--- src/rtl/fifo_burst_reader.sv ---
// Read-side burst consumer: drains BURST_LENGTH words from the FIFO and checks them against an incrementing pattern.
// Optional empty-stall watchdog is enabled by defining FIFO_RD_TIMEOUT_EN.
module fifo_burst_reader #(
    parameter int DATASIZE       = 8,
    parameter int ADDRSIZE       = 10,
    parameter int READ_PERIOD    = 1,
    parameter int BURST_LENGTH   = 1024,
    parameter int TIMEOUT_CYCLES = 4096
) (
    input  logic                                  rclk,
    input  logic                                  rrst,
    input  logic                                  start,
    input  logic [DATASIZE-1:0]                   seed,
    input  logic [DATASIZE-1:0]                   rdata,
    input  logic                                  rempty,
    output logic                                  rinc,
    output logic                                  busy,
    output logic                                  done,
    output logic [$clog2(BURST_LENGTH+1)-1:0]     word_count,
    output logic [15:0]                           err_count,
    output logic [$clog2(BURST_LENGTH+1)-1:0]     first_err_idx,
    output logic [DATASIZE-1:0]                   first_err_data,
    output logic                                  err_valid,
    output logic                                  timeout
);

    localparam int CW = $clog2(BURST_LENGTH + 1);
    localparam int GW = $clog2(READ_PERIOD + 1);

    typedef enum logic [1:0] {S_IDLE, S_READ, S_GAP, S_DONE} state_t;

    state_t                state_q, state_d;
    logic                  busy_q, busy_d;
    logic                  done_q, done_d;
    logic [CW-1:0]         wc_q, wc_d;
    logic [15:0]           err_q, err_d;
    logic [CW-1:0]         fidx_q, fidx_d;
    logic [DATASIZE-1:0]   fdata_q, fdata_d;
    logic                  ev_q, ev_d;
    logic [DATASIZE-1:0]   exp_q, exp_d;
    logic [GW-1:0]         gap_q, gap_d;
`ifdef FIFO_RD_TIMEOUT_EN
    localparam int SW = $clog2(TIMEOUT_CYCLES + 1);
    logic [SW-1:0]         stall_q, stall_d;
    logic                  timeout_q, timeout_d;
`endif

    // Head data is presented combinationally, so a pop and its data check share one cycle.
    assign rinc = (state_q == S_READ) && !rempty;

    always_comb begin
        state_d = state_q;
        busy_d  = busy_q;
        done_d  = done_q;
        wc_d    = wc_q;
        err_d   = err_q;
        fidx_d  = fidx_q;
        fdata_d = fdata_q;
        ev_d    = ev_q;
        exp_d   = exp_q;
        gap_d   = gap_q;
`ifdef FIFO_RD_TIMEOUT_EN
        stall_d   = stall_q;
        timeout_d = timeout_q;
`endif
        case (state_q)
            S_IDLE, S_DONE: begin
                if (start) begin
                    state_d = S_READ;
                    busy_d  = 1'b1;
                    done_d  = 1'b0;
                    wc_d    = '0;
                    err_d   = '0;
                    fidx_d  = '0;
                    fdata_d = '0;
                    ev_d    = 1'b0;
                    exp_d   = seed;
                    gap_d   = '0;
`ifdef FIFO_RD_TIMEOUT_EN
                    stall_d   = '0;
                    timeout_d = 1'b0;
`endif
                end
            end
            S_READ: begin
                if (!rempty) begin
                    wc_d  = wc_q + 1'b1;
                    exp_d = exp_q + 1'b1;
                    if (rdata != exp_q) begin
                        if (err_q != 16'hFFFF) err_d = err_q + 1'b1;
                        if (!ev_q) begin
                            ev_d    = 1'b1;
                            fidx_d  = wc_q;
                            fdata_d = rdata;
                        end
                    end
                    if (wc_q == CW'(BURST_LENGTH - 1)) begin
                        state_d = S_DONE;
                        busy_d  = 1'b0;
                        done_d  = 1'b1;
                    end else if (READ_PERIOD > 1) begin
                        state_d = S_GAP;
                        gap_d   = GW'(READ_PERIOD - 1);
                    end
`ifdef FIFO_RD_TIMEOUT_EN
                    stall_d = '0;
`endif
                end
`ifdef FIFO_RD_TIMEOUT_EN
                else begin
                    stall_d = stall_q + 1'b1;
                    if (stall_q == SW'(TIMEOUT_CYCLES - 1)) begin
                        timeout_d = 1'b1;
                        state_d   = S_DONE;
                        busy_d    = 1'b0;
                        done_d    = 1'b1;
                    end
                end
`endif
            end
            S_GAP: begin
                gap_d = gap_q - 1'b1;
                if (gap_q <= GW'(1)) state_d = S_READ;
            end
            default: state_d = S_IDLE;
        endcase
    end

    always_ff @(posedge rclk) begin
        if (rrst) begin
            state_q <= S_IDLE;
            busy_q  <= 1'b0;
            done_q  <= 1'b0;
            wc_q    <= '0;
            err_q   <= '0;
            fidx_q  <= '0;
            fdata_q <= '0;
            ev_q    <= 1'b0;
            exp_q   <= '0;
            gap_q   <= '0;
`ifdef FIFO_RD_TIMEOUT_EN
            stall_q   <= '0;
            timeout_q <= 1'b0;
`endif
        end else begin
            state_q <= state_d;
            busy_q  <= busy_d;
            done_q  <= done_d;
            wc_q    <= wc_d;
            err_q   <= err_d;
            fidx_q  <= fidx_d;
            fdata_q <= fdata_d;
            ev_q    <= ev_d;
            exp_q   <= exp_d;
            gap_q   <= gap_d;
`ifdef FIFO_RD_TIMEOUT_EN
            stall_q   <= stall_d;
            timeout_q <= timeout_d;
`endif
        end
    end

    assign busy           = busy_q;
    assign done           = done_q;
    assign word_count     = wc_q;
    assign err_count      = err_q;
    assign first_err_idx  = fidx_q;
    assign first_err_data = fdata_q;
    assign err_valid      = ev_q;
`ifdef FIFO_RD_TIMEOUT_EN
    assign timeout = timeout_q;
`else
    assign timeout = 1'b0;
`endif

endmodule

--- config.mk ---
export PLATFORM = ihp-sg13g2
export DESIGN_NAME = fifo_burst_reader
export DESIGN_NICKNAME = d
export VERILOG_FILES = /design/src/rtl/fifo_burst_reader.sv
export SDC_FILE = /design/constraint.sdc
export NUM_CORES = 1
export LEC_CHECK = 0
export BUFFER_PORTS_ARGS = -buffer_cell sg13g2_buf_1
export CORE_UTILIZATION = 30
export CTS_BUF_LIST = sg13g2_buf_4 sg13g2_buf_8
export DETAILED_ROUTE_END_ITERATION = 8
export PLACE_DENSITY = 0.59
export SETUP_SLACK_MARGIN = 0.05
export SYNTH_ARGS = -nofsm -noshare
export SYNTH_HDL_FRONTEND = slang
export SYNTH_SLANG_ARGS = --single-unit
--- constraint.sdc ---
create_clock -name rclk -period 3.2 [get_ports rclk]
set_clock_uncertainty 0.05 [all_clocks]
set_input_delay 0.48 -clock rclk [delete_from_list [all_inputs] [get_ports rclk]]
set_output_delay 0.48 -clock rclk [all_outputs]
set_load 0.01 [all_outputs]
==> results of run 1 <==
-- registers in the layout, indices dropped and copies added, names as in the netlist --
register,flops
first_err_data,8
busy,1
state_q,2
err_valid,1
done,1
word_count,11
err_count,16
first_err_idx,11
exp_q,8
-- power by group through the flow --
stage | clock network (mW) | registers (mW) | logic [mW]
final | 0.600 | 1.03 | 0.104
after global routing | 0.651 | 1.03 | 0.118
after floorplan | 0 | 1.04 | 0.0738
after CTS | 0.615 | 1.03 | 0.104
after detailed placement | 0 | 1.04 | 0.103
after global placement | 0 | 1.04 | 0.101
-- logic make-up (layout without fill, tap and decap cells) --
family,Yosys count,after routing,synth area share (%)
buffers and inverters,33,126,4.62
AO/OA/AOI/OAI,84,84,14.3
flip-flops,59,59,50.4
other,2,60,0.253
AND/OR/NAND/NOR,164,164,25.7
XOR/XNOR,16,16,4.05
multiplexers,2,2,0.633
-- how the worst max path moves through the flow --
stage	to	slack [ps]	cells after the start
final	rinc	1330	4
after global routing	rinc	1220	4
after CTS	rinc	1310	4
after detailed placement	err_count[6]	1270	7
after global placement	first_err_idx[5]	1340	9
after floorplan	err_count[14]	1700	7
-- layout make-up --
type,instances,area [um^2]
tie cells,60,435
clock inverters,5,27.2
repair buffers,93,675
fillers,1230,11700
multi-input cells,266,2570
clock buffers,17,392
inverters,11,59.9
flip-flops and latches,59,2890
-- tightest hold or removal path, delay by kind of cell (launching register included) --
family,cells,cell delay (ps)
AO/OA/AOI/OAI,1,50
flip-flops,1,170
AND/OR/NAND/NOR,1,40
-- metrics by stage --
stage | setup slack (ps) | total power [mW]
floorplan | 1700 | 1.11
global placement | 1340 | 1.14
detailed placement | 1270 | 1.14
CTS | 1310 | 1.75
global route | 1220 | 1.80
finish | 1330 | 1.73
-- metal layers --
metal	up-vias	share of wire [%]	GRT usage (%)
Metal5	-	0	0
Metal4	0	0.94	0
Metal2	1303	53	14.7
Metal1	1540	-	-
Metal3	35	46	8.95
-- cells in the mapped netlist --
cell | count | area [um^2]
nor4_2 | 1 | 21.8
nand3_1 | 36 | 327
buf_2 | 4 | 36.3
o21ai_1 | 28 | 254
and4_1 | 3 | 43.5
a221oi_1 | 5 | 72.6
dfrbpq_1 | 59 | 2890
nor2b_1 | 9 | 81.6
buf_8 | 1 | 23.6
nand2b_1 | 8 | 72.6
a21oi_1 | 41 | 372
or2_1 | 3 | 27.2
a21oi_2 | 2 | 29.0
a22oi_1 | 4 | 43.4
a21o_1 | 4 | 50.8
and2_1 | 8 | 72.6
nor3_1 | 8 | 72.6
inv_1 | 11 | 59.9
mux2_1 | 2 | 36.3
or3_1 | 1 | 12.7
buf_1 | 14 | 102
and3_1 | 8 | 102
tielo | 1 | 7.26
nand2_1 | 33 | 240
buf_4 | 3 | 43.5
or4_1 | 2 | 29.0
nand4_1 | 7 | 76.2
nor4_1 | 2 | 21.8
nand3b_1 | 2 | 25.4
nand2_2 | 3 | 32.7
xor2_1 | 13 | 189
nor2_1 | 30 | 218
xnor2_1 | 3 | 43.5
tiehi | 1 | 7.26
==> key figures, run 1 <==
Clock tree
  • Clk Latency, worst-skew pair: 330 ps
  • CTS Buf Count: 17
  • TritonCTS clock tree: done
  • CTS clk-pin slew, worst paths: approximately 30 ps
  • Count of hold buffers inserted by post-cts repair: 0
  • # Post-CTS Setup Buffers: 0
  • CTS HTree Levels: 4
  • Clk sinks: a little under 60
  • Clock root buffer: buf_4
  • Post-CTS Resized: 0
  • Clock Path Buffers: 2

Power and ir drop
  • P per Cell Area: around 250 nW/um^2
  • Clock power share: roughly a third
  • Comb power frac: about 6.0%
  • Static Leakage: 752 nW
  • P_sw: about 300 uW
  • Internal power: ~1.4 mW
  • Worst ir drop on vdd: 4.13 mV
  • Sequential share of power: roughly three fifths
  • Switching Share: 17.2%

Critical path
  • Buf/Inv on CP: 2
  • Reg2reg setup slack: between 1500 and 2000 ps
  • Critical Path RT: about 2700 ps
  • Crit path DAT: ~1300 ps
  • Startpoint types: flip-flop
  • Slowest stage cell on the critical path: nor2_1
  • Crit Path Class: flip-flop to primary output
  • Most numerous cell on the critical path: buf_1
  • Worst R2R End: err_count[6]
  • Worst r2r src: state_q[1]
  • CP max FO: 7
  • CP delay by family, top: simple AND/OR/NAND/NOR gates
  • R2R depth: 7
  • Critical Path Source: state_q[1]
  • Critical path capture point type: primary output
  • Crit-path cells: nand2b_1, buf_1, nor2_1, buf_1
  • Crit-path max cell delay: about 280 ps

Yosys
  • Netlist area before placement: between 5000 and 6000 um^2
  • Cell variety after synth: 34
  • Number of synthesized register bits: just under 60
  • Seq/Total Area, Yosys: roughly half
  • Gate Count Post-Synth: 360
  • Yosys warning total: 1
  • Syn_area_per_cell: between 15 and 20 um^2

Timing
  • RSZ-0062 raised after global routing: false
  • FMAX: about 540 MHz
  • Final Cycle Share: 58.3%
  • Post-layout min period: roughly 1900 ps
  • Final Max Slew Viols: 0
  • Fin Hold WS: 249 ps
  • Setup Total Neg Slack: 0 ps
  • Final hold vios: 0
  • Slew headroom: 83.9%
  • Tightest Pin Transition: about 400 ps
  • Max-fanout violation count: 1
  • Final setup fails: 0

Run status
  • Failing checks: fanout limit
  • Outcome: finished, violations left

Drt
  • WL/cell: about 24 um
  • Via count: ~2,900
  • Antenna viol nets, final: 0
  • Wire length on Metal3: 5.52 mm
  • TritonRoute pass-1 iters: 6
  • Routed WL: around 12 mm
  • Metal2 wire length: approximately 6.4 mm
  • Initial DRC count: roughly 170
  • Drt drc: 0
  • Metal4 Wirelength: 113 um
  • Drt via density: roughly 5.6

Worst hold path
  • Min-Delay Path Class: flip-flop to flip-flop
  • WHS Path Cells: 2
  • Start point of the worst hold path: first_err_data[0]
  • End of the worst hold path: first_err_data[0]

Placement
  • Placed Cells: 489
  • Number of port buffers: 69
  • Routability cong.: 0.503
  • Dpl cell area: 6630 um^2
  • DP HPWL: roughly 9.6 mm

Final layout
  • Finished Cell Area: approximately 7000 um^2
  • Most common cell after layout, fill and taps aside: buf_1
  • Commonest cells after routing, fill and taps aside: buf_1 (93), dfrbpq_1 (59), tiehi (59)
  • Fin util: 37.6%
  • Final Net Count: 528
  • Non-filler cells in the finished layout: 511
  • Area delta synth->final: 22.8%
  • Layout cell share with drive strength beyond 1: between 4 and 5%
  • Ant. Diodes: 0

Run
  • Maxcap violations: 0

Floorplanning
  • Die span in x: 173 um
  • Starting Density: between 30 and 40%
  • Die Area: approximately 30,000 um^2
  • Row cnt: 36
  • IO Pins: 71
  • Die Y: 173 um
  • TAP cells: 0
  • Core area: 18,700 um^2

GRT
  • GR Util All Layers: around 5.7%
  • Vias in the first global route: slightly below 3,000
  • Overflow after GRT: 0
  • Pin count of the biggest net entering global routing: 17
  • Initial antenna violation count: 0
  • Global-route wire length before repair: ~20 mm
Note: power is estimated with default switching activity, not from simulation.
==> run 2, diff against run 1 <==
Settings changed: ABC_AREA from default to 1, PLACE_DENSITY 0.59 to 0.61.
Clock period 3.2 ns to 1.7 ns, I/O delays scaled along.
==> run 2 against run 1 <==
Cell area up 2.7%. Critical path type is now flip-flop to flip-flop. Combinational power rose to 2.6 times the previous value. Clock power rose by 88%. Worst setup slack worse by 1300 ps. Clock-buffer cell count unchanged. Non-clock buffer count increased by 22. Die area shrank 1.8%. Sequential power up 91%. Via count rose by 3.6%. Total power increased by 95%. The flow finishes with violations (fanout limit, setup timing). First-iteration DRC count shrank 28%.
==> key figures, run 2 <==
Run status
  • Outcome: finished, violations left
  • Failing checks: fanout limit, setup timing

Yosys
  • Cell taking the most area after synthesis: dfrbpq_1
  • Number of synthesized register bits: 59 (unchanged)
  • Yosys warning total: 1 (unchanged)
  • Ys flop type: dfrbpq_1
  • Syn_area_per_cell: 14.8 um^2 (-7.4%)
  • Gate Count Post-Synth: 380 (+5.6%)
  • Cell variety after synth: 29 (-15%)
  • Netlist area before placement: 5610 um^2 (-2.2%)
  • Count leader, synth: nor2_1
  • Seq/Total Area, Yosys: 51.5% (+1.1 points)
  • Commonest cells post-synth: nor2_1 (67), dfrbpq_1 (59), nand2_1 (46), inv_1 (41), nand3_1 (34)
  • Largest cells by area after synthesis: dfrbpq_1 (52%), nor2_1 (8.7%), nand2_1 (6.0%), nand3_1 (5.5%), inv_1 (4.0%)
  • Synth top area share: 51.5% (+1.1 points)

Timing
  • FMAX: about 600 MHz
  • Final Cycle Share: 100%
  • Final hold vios: 0 (unchanged)
  • Tightest Pin Transition: 208 ps (-194 ps)
  • Slew headroom: 91.7% (+7.8 points)
  • RSZ-0062 raised after global routing: true
  • Max-fanout violation count: 1 (unchanged)
  • Post-layout min period: ~1700 ps
  • Final WS setup: -6.00 ps (-1340 ps)
  • Final setup fails: 1 (+1)
  • Final Max Slew Viols: 0 (unchanged)

Critical path
  • Crit Path Class: flip-flop to flip-flop
  • Startpoint types: flip-flop
  • Crit-path cells: nand3_1, nor3_2, nand3_1, nor3_2, nand3_1, nor3_2, nand3_1, buf_2, nand3_1, nand2_1, nor2_1
  • Critical path capture point type: flip-flop
  • Crit path DAT: 1860 ps (+520 ps)
  • Most numerous cell on the critical path: nand3_1
  • R2R depth: 11 (+4)
  • CP max FO: 5 (-2)
  • Slowest stage cell on the critical path: dfrbpq_2
  • Critical Path RT: 1850 ps (-820 ps)
  • Crit-path max cell delay: 200 ps (-80 ps)

Drt
  • Via count: 2,983 (+3.6%)
  • Initial DRC count: 121 (-28%)
  • WL/cell: 21.7 um (-8.0%)
  • Antenna viol nets, final: 0 (unchanged)
  • TritonRoute pass-1 iters: 4 (-2)
  • Routed WL: 12.2 mm (+0.79%)
  • Drt via density: 5.33 (-5.4%)
  • Drt drc: 0 (unchanged)

Power and ir drop
  • P per Cell Area: 466 nW/um^2 (+90%)
  • Overall power: 3.37 mW (+95%)
  • Worst ir drop on vdd: 4.46 mV (+8.0%)
  • Static Leakage: 692 nW (-8.0%)

Final layout
  • Final Net Count: 577 (+9.3%)
  • Fin util: 40.1% (+2.5 points)
  • Number of fill cells: 1,193 (-3.0%)
  • Area delta synth->final: 29.1%
  • Ant. Diodes: 0 (unchanged)
  • Area of the multi-input gates: 2370 um^2 (-7.7%)
  • Most common cell after layout, fill and taps aside: buf_1
  • Layout cell share with drive strength beyond 1: 8.21% (+3.7 points)
  • FF/Latch Area: 2900 um^2 (+0.19%)
  • Max reg flops: 16 (unchanged)
  • Commonest cells after routing, fill and taps aside: buf_1 (108), nor2_1 (61), tiehi (59)

Floorplanning
  • Core area: 18,000 um^2 (-3.8%)
  • Die Y: 172 um (-0.89%)
  • Row cnt: 35 (-2.8%)
  • TAP cells: 0 (unchanged)
  • IO Pins: 71 (unchanged)
  • Starting Density: 31.1% (+0.50 points)
  • Die Area: 29,500 um^2 (-1.8%)
  • Die span in x: 172 um (-0.89%)

GRT
  • Initial antenna violation count: 0 (unchanged)
  • Overflow after GRT: 0 (unchanged)
  • Pin count of the biggest net entering global routing: 17 (unchanged)
  • Vias in the first global route: 2,945 (-1.0%)
  • Global-route wire length before repair: 18.7 mm (-4.5%)
  • GR Util All Layers: 5.71% (-0.031 points)

Placement
  • DP HPWL: 9.44 mm (-1.3%)
  • Number of port buffers: 69 (unchanged)
  • Routability cong.: 0.504 (about the same)

Clock tree
  • Clock root buffer: buf_4
  • Count of hold buffers inserted by post-cts repair: 0 (unchanged)
  • Clock Path Buffers: 2 (unchanged)
  • CTS Buf Count: 17 (unchanged)
  • TritonCTS clock tree: done
  • Clk Latency, worst-skew pair: 330 ps (about the same)
  • CTS clk-pin slew, worst paths: 30 ps (about the same)
  • Clk sinks: 59 (unchanged)
  • CTS HTree Levels: 4 (unchanged)

Worst hold path
  • WHS Path Cells: 3 (+1)
  • Min-Delay Path Class: input port to flip-flop

Run
  • Maxcap violations: 0 (unchanged)
run 2: metrics by stage:
stage	area [um^2]	worst slack, ps	TNS (ps)	hold slack [ps]	instances
finish	7240	-6.00	-6.00	69.9	560
global route	7240	-196	-2220	55.8	560
floorplan	6030	109	0	245	438
global placement	6610	108	0	242	520
detailed placement	6610	48.9	0	253	520
CTS	7030	69.1	0	58.2	542
run 2: final timing paths:
kind / endpoint / from / slack [ps]
hold reg to reg: done / done / 260
setup / recovery: err_count[9] / err_count[0] / -6
hold / removal: exp_q[0] / seed[0] / 70
setup reg to reg: err_count[9] / err_count[0] / -6
run 2: area by class of cell:
class                      instances  area share [%]
sequential                        59            40.0
multi-input combinational        261            32.7
timing repair buffer             115            12.1
tie                               60            6.02
clock buffer                      17            5.41
inverter                          43            3.41
clock inverter                     5           0.376
run 2: routing by layer:
layer,track usage [%],routed length [um]
Metal3,9.04,5300
Metal2,14.3,6390
Metal4,0,472
Metal5,0,0
run 2: logic make-up (layout without fill, tap and decap cells):
logic type | after synthesis | after routing | synth area share, %
XOR/XNOR | 4 | 4 | 1.04
AO/OA/AOI/OAI | 67 | 67 | 12.4
buffers and inverters | 58 | 180 | 6.70
flip-flops | 59 | 59 | 51.5
other | 2 | 60 | 0.259
AND/OR/NAND/NOR | 190 | 190 | 28.0
run 2: power breakdown:
group          switching (mW)  internal [mW]
Clock                   0.415          0.716
Sequential             0.0291           1.94
Combinational           0.174         0.0951
Total                   0.617           2.76
run 2: worst max-delay path: cells and delay by family, from the launching register on:
kind	cells	cell delay [ps]
buffers and inverters	1	150
flip-flops	1	200
AND/OR/NAND/NOR	10	1170
run 2: timing repair:
action                     CTS  global route
pin swaps                    1            11
setup buffers                0            18
setup endpoints to repair    3            33
resized for setup            1            21
